--- src/rtl/mem_wb_stage_pkg.sv ---
// Shared pipeline definitions for the MEM stage and MEM/WB register.
// Holds the data-memory access FSM encoding and timing defaults.
package mem_wb_stage_pkg;

    typedef enum logic [1:0] {
        IDLE   = 2'd0,
        ACCESS = 2'd1,
        FAULT  = 2'd2
    } mem_state_e;

    localparam int TIMEOUT_DEFAULT = 16;

endpackage

--- src/rtl/mem_access_fsm.sv ---
// Data-memory handshake: request/ack tracking, wait counter and fault latch.
// Outputs are forced low while reset is held so a live request drops at once.
module mem_access_fsm
    import mem_wb_stage_pkg::*;
#(
    parameter int TIMEOUT = TIMEOUT_DEFAULT
) (
    input  logic clk,
    input  logic reset,
    input  logic mem_read,
    input  logic mem_write,
    input  logic dmem_ack,
    output logic dmem_req,
    output logic dmem_we,
    output logic mem_stall,
    output logic ack_ok,
    output logic mem_fault
);

    localparam logic [7:0] LIMIT = 8'(TIMEOUT);

    mem_state_e state_q, state_d;
    logic [7:0] cnt_q, cnt_d;
    logic       fault_q, fault_d;
    logic       memop;
    logic       req;

    assign memop = mem_read | mem_write;

    always_comb begin
        state_d = state_q;
        cnt_d   = cnt_q;
        req     = 1'b0;
        ack_ok  = 1'b0;
        unique case (state_q)
            IDLE: begin
                req = memop;
                if (memop) begin
                    if (dmem_ack) begin
                        ack_ok = 1'b1;
                    end else begin
                        state_d = ACCESS;
                        cnt_d   = 8'd1;
                    end
                end
            end
            ACCESS: begin
                req = 1'b1;
                if (dmem_ack) begin
                    ack_ok  = 1'b1;
                    state_d = IDLE;
                    cnt_d   = 8'd0;
                end else begin
                    cnt_d = cnt_q + 8'd1;
                    if (cnt_q + 8'd1 == LIMIT) begin
                        state_d = FAULT;
                    end
                end
            end
            FAULT: begin
                req = 1'b0;
            end
            default: begin
                state_d = IDLE;
                cnt_d   = 8'd0;
            end
        endcase
        // Read+write together is illegal but still serviced as a write
        fault_d = fault_q
                | (req & mem_read & mem_write)
                | (state_d == FAULT);
    end

    always_ff @(posedge clk or negedge reset) begin
        if (!reset) begin
            state_q <= IDLE;
            cnt_q   <= 8'd0;
            fault_q <= 1'b0;
        end else begin
            state_q <= state_d;
            cnt_q   <= cnt_d;
            fault_q <= fault_d;
        end
    end

    assign dmem_req  = reset & req;
    assign dmem_we   = reset & req & mem_write;
    assign mem_stall = reset
                     & ((memop & ~ack_ok & (state_q != FAULT))
                     | (state_q == FAULT));
    assign mem_fault = fault_q;

endmodule

--- src/rtl/mem_wb_stage.sv ---
// MEM stage: branch resolution, data-memory access and the MEM/WB register.
// A stalled edge inserts a bubble; data fields keep their last values.
module mem_wb_stage
    import mem_wb_stage_pkg::*;
#(
    parameter int TIMEOUT = TIMEOUT_DEFAULT
) (
    input  logic        clk,
    input  logic        reset,
    input  logic        EXMEM_Branch,
    input  logic        EXMEM_MemRead,
    input  logic        EXMEM_MemWrite,
    input  logic        EXMEM_MemtoReg,
    input  logic        EXMEM_RegWrite,
    input  logic        EXMEM_Jal,
    input  logic        EXMEM_Zero,
    input  logic [4:0]  EXMEM_RD,
    input  logic [63:0] EXMEM_Adder2Out,
    input  logic [63:0] EXMEM_Result,
    input  logic [63:0] EXMEM_WriteData,
    input  logic [63:0] EXMEM_adder_out1,
    output logic        dmem_req,
    output logic        dmem_we,
    output logic [63:0] dmem_addr,
    output logic [63:0] dmem_wdata,
    input  logic        dmem_ack,
    input  logic [63:0] dmem_rdata,
    output logic        mem_stall,
    output logic        PCSrc,
    output logic [63:0] branch_target,
    output logic        mem_fault,
    output logic        MEMWB_RegWrite,
    output logic        MEMWB_MemtoReg,
    output logic        MEMWB_Jal,
    output logic [4:0]  MEMWB_RD,
    output logic [63:0] MEMWB_ReadData,
    output logic [63:0] MEMWB_Result,
    output logic [63:0] MEMWB_LinkAddr
);

    logic ack_ok;

    mem_access_fsm #(
        .TIMEOUT(TIMEOUT)
    ) u_fsm (
        .clk      (clk),
        .reset    (reset),
        .mem_read (EXMEM_MemRead),
        .mem_write(EXMEM_MemWrite),
        .dmem_ack (dmem_ack),
        .dmem_req (dmem_req),
        .dmem_we  (dmem_we),
        .mem_stall(mem_stall),
        .ack_ok   (ack_ok),
        .mem_fault(mem_fault)
    );

    assign dmem_addr     = EXMEM_Result;
    assign dmem_wdata    = EXMEM_WriteData;
    assign PCSrc         = (EXMEM_Branch & EXMEM_Zero) | EXMEM_Jal;
    assign branch_target = EXMEM_Adder2Out;

    always_ff @(posedge clk or negedge reset) begin
        if (!reset) begin
            MEMWB_RegWrite <= 1'b0;
            MEMWB_MemtoReg <= 1'b0;
            MEMWB_Jal      <= 1'b0;
            MEMWB_RD       <= 5'd0;
            MEMWB_ReadData <= 64'd0;
            MEMWB_Result   <= 64'd0;
            MEMWB_LinkAddr <= 64'd0;
        end else if (!mem_stall) begin
            MEMWB_RegWrite <= EXMEM_RegWrite;
            MEMWB_MemtoReg <= EXMEM_MemtoReg;
            MEMWB_Jal      <= EXMEM_Jal;
            MEMWB_RD       <= EXMEM_RD;
            MEMWB_Result   <= EXMEM_Result;
            MEMWB_LinkAddr <= EXMEM_adder_out1;
            if (EXMEM_MemRead & ack_ok) begin
                MEMWB_ReadData <= dmem_rdata;
            end
        end else begin
            MEMWB_RegWrite <= 1'b0;
            MEMWB_MemtoReg <= 1'b0;
            MEMWB_Jal      <= 1'b0;
        end
    end

endmodule

--- config.mk ---
export PLATFORM = asap7
export DESIGN_NAME = mem_wb_stage
export DESIGN_NICKNAME = d
export VERILOG_FILES = /design/src/rtl/mem_wb_stage_pkg.sv /design/src/rtl/mem_access_fsm.sv /design/src/rtl/mem_wb_stage.sv
export SDC_FILE = /design/constraint.sdc
export NUM_CORES = 1
export LEC_CHECK = 0
export ABC_CLOCK_PERIOD_IN_PS = 470
export BUFFER_PORTS_ARGS = -buffer_cell BUFx4_ASAP7_75t_R
export CAP_MARGIN = 20
export CORE_AREA = 1.2 1.2 24.3 24.5
export CORNER = WC
export CTS_BUF_LIST = BUFx8_ASAP7_75t_R
export DETAILED_ROUTE_END_ITERATION = 6
export DIE_AREA = 0 0 25.5 25.7
export GPL_ROUTABILITY_DRIVEN = 1
export PLACE_DENSITY = 0.65
export SYNTH_ARGS = -nofsm -noshare
export SYNTH_HDL_FRONTEND = slang
export SYNTH_SLANG_ARGS = --single-unit
--- constraint.sdc ---
# times in ps, capacitances in fF
create_clock -name clk -period 470 [get_ports clk]
set_input_delay 47 -clock clk [delete_from_list [all_inputs] [get_ports clk]]
set_output_delay 47 -clock clk [all_outputs]
set_load 2 [all_outputs]
==> out/qor.tcl, run 1 <==
set qor(setup_tns_ps) 0
set qor(design.final.nets) 2287
set qor(ys.warnings.count) 1
set qor(root_buffer) {BUFx8_ASAP7_75t_R}
set qor(finalHoldViolations) 0
set qor(cp_max_fo) 56
set qor(r2r_setup_slack_ps) 20
set qor(grt_setup_unrepaired) {no}
set qor(dpl_cell_area_um2) 202
set qor(startpoint) {u_fsm.state_q[0]$_DFF_PN0_}
set qor(h_tree_lvls) 1
set qor(critPathMostFrequentCell) {AO22x2_ASAP7_75t_R}
set qor(worstReg2RegEnd) {MEMWB_Result[6]$_DFFE_PN0N_}
set qor(crit_type) {register to register}
set qor(numPlacedInstances) 1752
set qor(num_rows) 85
set qor(preCtsSetupSlack_ps) 47.0
set qor(wirelength_um) 4700
set qor(timing.critical_path.max_delay_family) {compound AO/OA/AOI/OAI gates}
set qor(power_density_nw_per_um2) 4760
set qor(die-width_um) 25.5
set qor(numPortBuffers) 475
set qor(track_usage_pct) 8.33
set qor(hold_class) {input pin to asynchronous set/reset pin}
set qor(clock_buffer_count_from_cts) 28
set qor(drv.max_cap_violation_count) 0
set qor(initial_core_util_pct) 29.9
set qor(grt_pass1_vias) 12600
set qor(core_area_um2) 529
set qor(insertedDiodeCount) 0
set qor(max_freq_mhz) 2220
set qor(drt_first_iter_violations) 203
set qor(vias_post_dr) 12800
set qor(finalWeightedCongestion) 0.581
set qor(tritoncts) {built}
set qor(m3WireLength_um) 2040
set qor(wl_m2_um) 1580
set qor(area_growth_syn_to_layout_pct) 48.3
set qor(yosys.area.top_type) {DFFASRHQNx1_ASAP7_75t_R}
set qor(pin_count_of_the_biggest_net_entering_global_routing) 87
set qor(clock-sinks) 211
set qor(vdd.ir_drop.worst_v) 0.00152
set qor(die-height_um) 25.7
set qor(drv_slew) 0
set qor(dpl.hpwl_um) 3370
set qor(reg2reg_start) {u_fsm.state_q[0]$_DFF_PN0_}
set qor(setup.worst_path.end) {MEMWB_Result[6]$_DFFE_PN0N_}
set qor(final_common_cell) {BUFx4_ASAP7_75t_R}
set qor(clk_path_buf_depth) 3
set qor(grt_pass1_wl_um) 7030
set qor(worst-endpoint-arrival_ps) 537
set qor(setup_viol_count_final) 0
set qor(power.leakage_nw) 2550
set qor(critical_path_depth) 6
set qor(post_synth_main_area_contributors) {DFFASRHQNx1_ASAP7_75t_R, AO22x2_ASAP7_75t_R, AND2x2_ASAP7_75t_R}
set qor(route.detailed.wl_per_inst_um) 2.19
set qor(clock_transition_at_path_regs_ps) 22
set qor(detailedRoute.firstPassIterationCount) 4
set qor(yosys.area.top_type_share_pct) 50.5
set qor(final_min_period_over_clock_period_pct) 95.7
set qor(cp_cell_sequence) {OR3x1, AO22x2, NAND2x2, BUFx2, BUFx10, AO22x2}
set qor(drt_drc_violations_left) 0
set qor(worstRegToRegCells) 6
set qor(avgSynthCellArea_um2) 0.140
set qor(detailroute.wirelength.m4_um) 585
set qor(num_io_pins) 732
set qor(critPathCaptureType) {register}
set qor(synth_area_um2) 158
set qor(yosysUniqueCellTypes) 32
set qor(timing.clock.skew_ps) 8.39
set qor(syn_inst) 1129
set qor(critical-path-slowest-cell) {DFFASRHQNx1_ASAP7_75t_R}
set qor(global_route_congestion_overflow_total) 0
set qor(final_standard_cell_count_with_taps_included_and_fillers_excluded) 2143
set qor(worstMarginPinSlew_ps) 253
set qor(critical_path.n_buffers_inverters) 2
set qor(floorplan.die_area_um2) 655
set qor(drtAntennaViolNets) 0
set qor(finalWorstSetupSlack_ps) 20.0
set qor(status) {complete, no violations}
set qor(yosysSeqAreaShare_pct) 50.5
set qor(mostFrequentLayoutCells) {BUFx4_ASAP7_75t_R, BUFx2_ASAP7_75t_R, INVx1_ASAP7_75t_R, DFFASRHQNx1_ASAP7_75t_R, TIEHIx1_ASAP7_75t_R}
set qor(critical_path_required_ps) 557
set qor(critPathLaunchType) {register}
set qor(timing.slew.headroom_pct) 20.9
set qor(final_period_minus_worst_setup_slack_ps) 450
set qor(post_drt_via_cell_ratio) 5.98
set qor(final_area_um2) 235
set qor(hold_slack_ps) 6.30
set qor(drive_gt1_share_pct) 62.2
set qor(clk_latency_ps) 121
set qor(critical-path-max-stage-delay_ps) 94
set qor(postSynthRegisterBits) 211
-- layout make-up --
type	instances	area, um^2
Clock buffer	42	7.35
Clock inverter	9	0.423
Fill cell	2427	294
Inverter	214	9.37
Multi-Input combinational cell	447	47.8
Sequential cell	211	80.0
Tap cell	170	4.96
Tie cell	211	9.23
Timing Repair Buffer	839	75.9
-- cells in the mapped netlist (all sizes together) --
master	n
NOR2	2
XNOR2	1
NOR3	1
OR2	5
AO22	133
AND2	197
INV	214
OAI21	4
TIEHI	1
AND4	4
DFFASRHQN	211
AND3	7
BUF	256
AO32	1
OR3	8
NAND2	2
AO31	1
OA31	1
OAI22	1
AO21	68
AOI21	1
OA21	6
OR4	4
-- worst min-delay path: stages --
cell                delay, ps
BUFx2_ASAP7_75t_R          22
BUFx12_ASAP7_75t_R         38
BUFx6f_ASAP7_75t_R         57
-- logic make-up (layout without fill, tap and decap cells) --
family	Yosys count	in the layout	share of synthesized area [%]
AO/OA/AOI/OAI	216	216	17.1
other	1	211	0.0276
flip-flops	211	211	50.5
AND/OR/NAND/NOR	230	230	12.9
XOR/XNOR	1	1	0.101
buffers and inverters	470	1104	19.4
-- worst min path at each step --
stage | from | end | cells after the start | slack [ps]
2_1_floorplan | reset | MEMWB_Jal$_DFF_PN0_ | 0 | 19
3_3_place_gp | reset | MEMWB_ReadData[24]$_DFFE_PN0P_ | 1 | 56
3_5_place_dp | reset | MEMWB_ReadData[24]$_DFFE_PN0P_ | 1 | 56
4_1_cts | EXMEM_MemWrite | u_fsm.mem_fault$_DFF_PN0_ | 3 | 1
5_1_grt | reset | MEMWB_LinkAddr[51]$_DFFE_PN0N_ | 3 | 3
6_report | reset | MEMWB_LinkAddr[51]$_DFFE_PN0N_ | 3 | 6
-- stage by stage --
| step | utilization [%] | total power [mW] |
|---|---|---|
| floorplan | - | 0.584 |
| global placement | 38.2 | 0.696 |
| detailed placement | 38.2 | 0.698 |
| CTS | 44.4 | 1.13 |
| global route | 44.4 | 1.16 |
| finish | 44.4 | 1.12 |
-- flip-flops by register name, summed over array words and instances, names as in the netlist --
| name | cells |
|---|---|
| MEMWB_Result | 64 |
| MEMWB_ReadData | 64 |
| u_fsm.cnt_q | 8 |
| MEMWB_Jal | 1 |
| u_fsm.mem_fault | 1 |
| MEMWB_RegWrite | 1 |
| MEMWB_LinkAddr | 64 |
| MEMWB_MemtoReg | 1 |
| u_fsm.state_q | 2 |
| MEMWB_RD | 5 |
-- where the power goes --
group / leakage (nW) / internal (mW) / switching (mW)
clock network: 143 / 0.237 / 0.151
registers: 504 / 0.378 / 0.0120
logic: 1900 / 0.193 / 0.145
total: 2550 / 0.809 / 0.308
-- per-layer routing --
metal	global-route usage, %	up-vias	part of all wire, %
M7	0	-	0
M6	1.87	2	2.2
M5	3.72	130	8.2
M4	3.70	463	12
M3	15.3	915	43
M2	17.4	6549	34
M1	-	4756	-
-- what timing repair did --
action | 4_1_cts | 5_1_grt
setup endpoints to repair | 1 | 10
hold endpoints to repair | 238 | 0
setup buffers | 1 | 0
hold buffers | 339 | 0
resized for setup | 0 | 2
(Power assumes the default switching activity.)
==> run 2, diff against run 1 <==
--- a/config.mk
+++ b/config.mk
@@ -15,6 +15,7 @@
 export DIE_AREA = 0 0 25.5 25.7
 export GPL_ROUTABILITY_DRIVEN = 1
 export PLACE_DENSITY = 0.65
+export SETUP_SLACK_MARGIN = 40.0
 export SYNTH_ARGS = -nofsm -noshare
 export SYNTH_HDL_FRONTEND = slang
 export SYNTH_SLANG_ARGS = --single-unit
==> run 2 against run 1 <==
Net effect:
- first-iteration DRC count is 14% lower
- via count rose by 0.49%
- maximum frequency is 3.3% higher
- critical path type unchanged
- critical endpoint is now MEMWB_LinkAddr[55]$_DFFE_PN0N_
==> out/qor.tcl, run 2 (synthesis results as in run 1) <==
set qor(status) {complete, no violations} ;# unchanged
set qor(critical-path-max-stage-delay_ps) 99 ;# was 94 ps
set qor(design.final.nets) 2289 ;# was 2,287
set qor(clock_buffer_count_from_cts) 28 ;# unchanged
set qor(num_rows) 85 ;# unchanged
set qor(vias_post_dr) 12900 ;# was 12,800
set qor(initial_core_util_pct) 29.9 ;# unchanged
set qor(total_switching_power_mw) 0.309 ;# was 0.308 mW
set qor(reg_top3) {MEMWB_LinkAddr (64), MEMWB_ReadData (64), MEMWB_Result (64)} ;# unchanged
set qor(detailedRoute.firstPassIterationCount) 4 ;# unchanged
set qor(numPortBuffers) 475 ;# unchanged
set qor(drt_drc_violations_left) 0 ;# unchanged
set qor(reg2reg_start) {u_fsm.state_q[1]$_DFF_PN0_} ;# was u_fsm.state_q[0]$_DFF_PN0_
set qor(final_period_minus_worst_setup_slack_ps) 435 ;# was 450 ps
set qor(post_drt_via_cell_ratio) 6.00 ;# was 5.98
set qor(clk_path_buf_depth) 3 ;# unchanged
set qor(tritoncts) {built} ;# unchanged
set qor(timing.clock.skew_ps) 8.26 ;# was 8.39 ps
set qor(critPathLaunchType) {register} ;# unchanged
set qor(area_growth_syn_to_layout_pct) 48.6 ;# was 48.3%
set qor(global_route_congestion_overflow_total) 0 ;# unchanged
set qor(switching_share_pct) 27.5 ;# about the same
set qor(power_density_nw_per_um2) 4760 ;# about the same
set qor(drtAntennaViolNets) 0 ;# unchanged
set qor(root_buffer) {BUFx8_ASAP7_75t_R} ;# unchanged
set qor(cp_cell_sequence) {INVx2, AO22x2, BUFx3, BUFx6f, BUFx10, AO22x2} ;# was OR3x1, AO22x2, NAND2x2, BUFx2, BUFx10, AO22x2
set qor(wirelength_um) 4710 ;# was 4700 um
set qor(drv_slew) 0 ;# unchanged
set qor(clock-sinks) 211 ;# unchanged
set qor(vdd.ir_drop.worst_v) 0.00156 ;# was 0.00152 V
set qor(setup_viol_count_final) 0 ;# unchanged
set qor(startpoint) {u_fsm.state_q[1]$_DFF_PN0_} ;# was u_fsm.state_q[0]$_DFF_PN0_
set qor(pin_count_of_the_biggest_net_entering_global_routing) 87 ;# unchanged
set qor(final_standard_cell_count_with_taps_included_and_fillers_excluded) 2145 ;# was 2,143
set qor(finalWorstSetupSlack_ps) 34.5 ;# was 20.0 ps
set qor(h_tree_lvls) 1 ;# unchanged
set qor(critPathCaptureType) {register} ;# unchanged
set qor(hold_class) {input pin to asynchronous set/reset pin} ;# unchanged
set qor(drv.max_cap_violation_count) 0 ;# unchanged
set qor(critical_path.n_buffers_inverters) 4 ;# was 2
set qor(grt_pass1_vias) 12600 ;# about the same
set qor(p_total_mw) 1.12 ;# about the same
set qor(final_min_period_over_clock_period_pct) 92.6 ;# was 95.7%
set qor(drt_first_iter_violations) 175 ;# was 203
set qor(clock_transition_at_path_regs_ps) 22 ;# about the same
set qor(timing.critical_path.max_delay_family) {buffers and inverters} ;# was compound AO/OA/AOI/OAI gates
set qor(final_common_cell) {BUFx4_ASAP7_75t_R} ;# unchanged
set qor(max_freq_mhz) 2300 ;# was 2220 MHz
set qor(share_clk_of_total_power_pct) 34.7 ;# was 34.8%
set qor(finalHoldViolations) 0 ;# unchanged
set qor(core_area_um2) 529 ;# unchanged
set qor(combPwrFrac_pct) 30.4 ;# was 30.3%
set qor(die-height_um) 25.7 ;# unchanged
set qor(mostFrequentLayoutCells) {BUFx4_ASAP7_75t_R, BUFx2_ASAP7_75t_R, INVx1_ASAP7_75t_R, DFFASRHQNx1_ASAP7_75t_R, TIEHIx1_ASAP7_75t_R} ;# unchanged
set qor(floorplan.die_area_um2) 655 ;# unchanged
set qor(route.detailed.wl_per_inst_um) 2.19 ;# about the same
set qor(num_io_pins) 732 ;# unchanged
set qor(finish.utilization_pct) 44.5 ;# was 44.4%
set qor(cp_max_fo) 44 ;# was 56
set qor(track_usage_pct) 8.33 ;# about the same
set qor(timing.slew.headroom_pct) 19.1 ;# was 20.9%
set qor(grt_pass1_wl_um) 7030 ;# about the same
set qor(numPlacedInstances) 1752 ;# unchanged
set qor(critical_path_required_ps) 558 ;# was 557 ps
set qor(dpl.hpwl_um) 3370 ;# unchanged
set qor(drive_gt1_share_pct) 62.4 ;# was 62.2%
set qor(grt_setup_unrepaired) {yes} ;# was no
set qor(worstMarginPinSlew_ps) 259 ;# was 253 ps
set qor(critPathMostFrequentCell) {AO22x2_ASAP7_75t_R} ;# unchanged
set qor(clk_latency_ps) 121 ;# about the same
set qor(critical-path-slowest-cell) {DFFASRHQNx1_ASAP7_75t_R} ;# unchanged
set qor(preCtsSetupSlack_ps) 47.0 ;# unchanged
set qor(insertedDiodeCount) 0 ;# unchanged
set qor(finalWeightedCongestion) 0.581 ;# unchanged
set qor(power.leakage_nw) 2560 ;# was 2550 nW
set qor(setup_tns_ps) 0 ;# unchanged
set qor(worst-endpoint-arrival_ps) 524 ;# was 537 ps
set qor(intPower_mw) 0.810 ;# was 0.809 mW
set qor(power.share.sequential_pct) 34.9 ;# about the same
set qor(die-width_um) 25.5 ;# unchanged
set qor(crit_type) {register to register} ;# unchanged
==> run 2: cell types whose count changed in the layout (fill, tap and decap cells not counted), moves of 2 or more <==
cell	previous run	this run
BUFx10_ASAP7_75t_R	1	3
BUFx2_ASAP7_75t_R	351	348
BUFx4f_ASAP7_75t_R	0	3
BUFx3_ASAP7_75t_R	3	6
==> run 2: power groups by stage <==
stage | sequential [mW] | clock (mW) | combinational [mW]
5_1_grt | 0.393 | 0.412 | 0.358
4_1_cts | 0.391 | 0.397 | 0.341
3_3_place_gp | 0.397 | 0 | 0.299
2_1_floorplan | 0.398 | 0 | 0.186
3_5_place_dp | 0.397 | 0 | 0.301
6_report | 0.391 | 0.389 | 0.341
==> run 2: timing repair <==
action	4_1_cts	5_1_grt
gates resized for setup	3	13
setup endpoints to repair	2	146
hold buffers	339	0
setup buffers	2	1
cloned	0	0
endpoints found under the hold margin	238	0
pin swaps	2	2
==> run 2: per-stage QoR <==
| stage | instance area [um^2] | hold WS [ps] |
|---|---|---|
| floorplan | 168 | 18.8 |
| global placement | 202 | 56.2 |
| detailed placement | 202 | 56.2 |
| CTS | 235 | 1.11 |
| global route | 235 | 1.65 |
| finish | 235 | 5.04 |
==> run 2: worst min-delay path, cell delays in order <==
cell	delay [ps]
BUFx2_ASAP7_75t_R	22
BUFx12_ASAP7_75t_R	38
BUFx6f_ASAP7_75t_R	56
==> run 2: path summary, 6_finish.rpt <==
check / end / slack, ps / cells after the start
max: MEMWB_LinkAddr[55]$_DFFE_PN0N_ / 35 / 6
max reg2reg: MEMWB_LinkAddr[55]$_DFFE_PN0N_ / 35 / 6
min reg2reg: u_fsm.cnt_q[7]$_DFFE_PN0P_ / 88 / 1
max in group asynchronous: MEMWB_LinkAddr[60]$_DFFE_PN0N_ / 285 / 4
min: MEMWB_LinkAddr[51]$_DFFE_PN0N_ / 5 / 3
min in group clk: u_fsm.mem_fault$_DFF_PN0_ / 10 / 3
==> run 2: area by class of cell <==
| type | count | area [um^2] |
|---|---|---|
| inverters | 214 | 9.39 |
| tie cells | 211 | 9.23 |
| flip-flops and latches | 211 | 80.0 |
| multi-input cells | 447 | 47.8 |
| repair buffers | 841 | 76.3 |
| clock inverters | 9 | 0.423 |
| fillers | 2429 | 294 |
| well taps | 170 | 4.96 |
| clock buffers | 42 | 7.35 |
==> run 2: metal layers <==
metal,vias up,routed length (um),global-route usage (%)
M3,914,2040,15.3
M7,-,0,0
M4,465,587,3.71
M1,4760,-,-
M2,6611,1590,17.4
M6,2,103,1.87
M5,126,384,3.72
==> run 3, diff against run 2 <==
--- a/config.mk
+++ b/config.mk
@@ -14,7 +14,7 @@
 export DETAILED_ROUTE_END_ITERATION = 6
 export DIE_AREA = 0 0 25.5 25.7
 export GPL_ROUTABILITY_DRIVEN = 1
-export PLACE_DENSITY = 0.65
+export PLACE_DENSITY = 0.67
 export SETUP_SLACK_MARGIN = 40.0
 export SYNTH_ARGS = -nofsm -noshare
 export SYNTH_HDL_FRONTEND = slang
==> run 3 against run 2 <==
Net effect:
- sequential power is essentially flat
- via count grew 1.0%
- count of clock-buffer cells in the layout decreased by 5
- non-clock buffer count rose by 3
- critical path depth stayed put
- worst setup slack improved by 9.9 ps
- core utilization down 0.055 points
- largest power group unchanged
==> out/qor.tcl, run 3 (synthesis results as in run 1) <==
set qor(power.leakage_nw) 2550 ;# was 2560 nW
set qor(route.detailed.wl_per_inst_um) 2.09 ;# was 2.19 um
set qor(core_area_um2) 529 ;# unchanged
set qor(crit_type) {register to register} ;# unchanged
set qor(reg_top3) {MEMWB_LinkAddr (64), MEMWB_ReadData (64), MEMWB_Result (64)} ;# unchanged
set qor(global_route_congestion_overflow_total) 0 ;# unchanged
set qor(numPortBuffers) 475 ;# unchanged
set qor(pin_count_of_the_biggest_net_entering_global_routing) 70 ;# was 87
set qor(grt_setup_unrepaired) {yes} ;# unchanged
set qor(insertedDiodeCount) 0 ;# unchanged
set qor(finalHoldViolations) 0 ;# unchanged
set qor(timing.slew.headroom_pct) 50.6 ;# was 19.1%
set qor(clk_path_buf_depth) 3 ;# unchanged
set qor(critPathLaunchType) {register} ;# unchanged
set qor(hold_class) {input pin to asynchronous set/reset pin} ;# unchanged
set qor(root_buffer) {BUFx8_ASAP7_75t_R} ;# unchanged
set qor(vias_post_dr) 13000 ;# was 12,900
set qor(finish.utilization_pct) 44.4 ;# was 44.5%
set qor(status) {complete, no violations} ;# unchanged
set qor(timing.clock.skew_ps) 7.96 ;# was 8.26 ps
set qor(grt_pass1_wl_um) 6810 ;# was 7030 um
set qor(power_density_nw_per_um2) 4650 ;# was 4760 nW/um^2
set qor(initial_core_util_pct) 29.9 ;# unchanged
set qor(dpl_cell_area_um2) 203 ;# was 202 um^2
set qor(area_growth_syn_to_layout_pct) 48.4 ;# was 48.6%
set qor(die-height_um) 25.7 ;# unchanged
set qor(cp_cell_sequence) {OR3x1, AO22x2, NAND2x2, BUFx3, BUFx10, AO22x2} ;# was INVx2, AO22x2, BUFx3, BUFx6f, BUFx10, AO22x2
set qor(cp_max_fo) 54 ;# was 44
set qor(num_rows) 85 ;# unchanged
set qor(mostFrequentLayoutCells) {BUFx4_ASAP7_75t_R, BUFx2_ASAP7_75t_R, INVx1_ASAP7_75t_R, DFFASRHQNx1_ASAP7_75t_R, TIEHIx1_ASAP7_75t_R} ;# unchanged
set qor(tritoncts) {built} ;# unchanged
set qor(worst-endpoint-arrival_ps) 514 ;# was 524 ps
set qor(critPathMostFrequentCell) {AO22x2_ASAP7_75t_R} ;# unchanged
set qor(vdd.ir_drop.worst_v) 0.00146 ;# was 0.00156 V
set qor(clk_latency_ps) 121 ;# about the same
set qor(clock_transition_at_path_regs_ps) 23 ;# was 22 ps
set qor(worstMarginPinSlew_ps) 158 ;# was 259 ps
set qor(clock_buffer_count_from_cts) 28 ;# unchanged
set qor(final_min_period_over_clock_period_pct) 90.5 ;# was 92.6%
set qor(detailedRoute.firstPassIterationCount) 4 ;# unchanged
set qor(drv.max_cap_violation_count) 0 ;# unchanged
set qor(final_period_minus_worst_setup_slack_ps) 426 ;# was 435 ps
set qor(num_io_pins) 732 ;# unchanged
set qor(dpl.hpwl_um) 3280 ;# was 3370 um
set qor(drtAntennaViolNets) 0 ;# unchanged
set qor(drt_drc_violations_left) 0 ;# unchanged
set qor(final_area_um2) 235 ;# about the same
set qor(track_usage_pct) 7.98 ;# was 8.33%
set qor(critical-path-max-stage-delay_ps) 93 ;# was 99 ps
set qor(drive_gt1_share_pct) 62.2 ;# was 62.4%
set qor(critPathCaptureType) {register} ;# unchanged
set qor(final_common_cell) {BUFx4_ASAP7_75t_R} ;# unchanged
set qor(nFillCells) 2351 ;# was 2,429
set qor(design.final.nets) 2292 ;# was 2,289
set qor(die-width_um) 25.5 ;# unchanged
set qor(drt_first_iter_violations) 208 ;# was 175
set qor(clock-sinks) 211 ;# unchanged
set qor(post_drt_via_cell_ratio) 6.06 ;# was 6.00
set qor(critical-path-slowest-cell) {DFFASRHQNx1_ASAP7_75t_R} ;# unchanged
set qor(finalWeightedCongestion) 0.570 ;# was 0.581
set qor(critical_path_required_ps) 558 ;# about the same
set qor(drv_slew) 0 ;# unchanged
set qor(grt_pass1_vias) 12700 ;# was 12,600
set qor(floorplan.die_area_um2) 655 ;# unchanged
set qor(setup_viol_count_final) 0 ;# unchanged
set qor(wirelength_um) 4500 ;# was 4710 um
set qor(max_freq_mhz) 2350 ;# was 2300 MHz
set qor(h_tree_lvls) 1 ;# unchanged
set qor(setup_tns_ps) 0 ;# unchanged
==> run 3: stage by stage <==
stage	hold slack, ps	setup slack (ps)	std cells	power [mW]
floorplan	18.8	63.6	1339	0.584
global placement	61.2	70.9	1755	0.696
detailed placement	60.3	67.3	1755	0.698
CTS	1.56	37.1	2148	1.10
global route	3.84	27.5	2148	1.13
finish	7.41	44.4	2148	1.09
==> run 3: cell type report <==
class / instances / area [um^2] / share of cell area, %
flip-flops and latches: 211 / 80.0 / 34.0
repair buffers: 844 / 76.6 / 32.6
multi-input cells: 447 / 47.8 / 20.3
inverters: 214 / 9.39 / 3.99
tie cells: 211 / 9.23 / 3.92
clock buffers: 37 / 6.47 / 2.75
well taps: 170 / 4.96 / 2.11
clock inverters: 14 / 0.700 / 0.298
==> run 3: power breakdown <==
group / leakage [nW] / total [mW] / switching [mW] / internal, mW
Sequential: 504 / 0.391 / 0.0120 / 0.378
Combinational: 1920 / 0.340 / 0.144 / 0.194
Clock: 129 / 0.362 / 0.150 / 0.212
Total: 2550 / 1.09 / 0.306 / 0.784
==> run 3: repair_timing <==
item / in CTS / in global routing
endpoints found under the setup margin: 2 / 115
setup buffers: 2 / 0
gates cloned: 0 / 0
endpoints found under the hold margin: 243 / 0
hold buffers: 340 / 0
pin swaps: 2 / 31
==> run 3: worst paths after layout <==
kind / from / endpoint / slack (ps) / cells past startpoint
max in group asynchronous: reset / MEMWB_Result[10]$_DFFE_PN0N_ / 307 / 4
min: reset / MEMWB_ReadData[18]$_DFFE_PN0P_ / 7 / 3
max reg2reg: u_fsm.state_q[0]$_DFF_PN0_ / MEMWB_LinkAddr[44]$_DFFE_PN0N_ / 44 / 6
min reg2reg: u_fsm.cnt_q[7]$_DFFE_PN0P_ / u_fsm.cnt_q[7]$_DFFE_PN0P_ / 89 / 1
max: u_fsm.state_q[0]$_DFF_PN0_ / MEMWB_LinkAddr[44]$_DFFE_PN0N_ / 44 / 6
min in group clk: EXMEM_MemWrite / u_fsm.mem_fault$_DFF_PN0_ / 12 / 3
==> run 3: per-layer routing <==
metal | routed length (um) | GRT usage, % | vias to the layer above | share of wire, %
M3 | 1960 | 15.0 | 960 | 44
M5 | 322 | 3.25 | 122 | 7.2
M4 | 571 | 3.34 | 421 | 13
M7 | 0 | 0 | - | 0
M6 | 102 | 1.86 | 2 | 2.3
M1 | - | - | 4766 | -
M2 | 1540 | 16.7 | 6742 | 34
==> run 3: worst max-delay path, delay by kind of cell, from the launching register on <==
kind            cells  cell delay, ps
buf+inv             2              82
simple gates        2              71
compound gates      2             103
flops               1              93
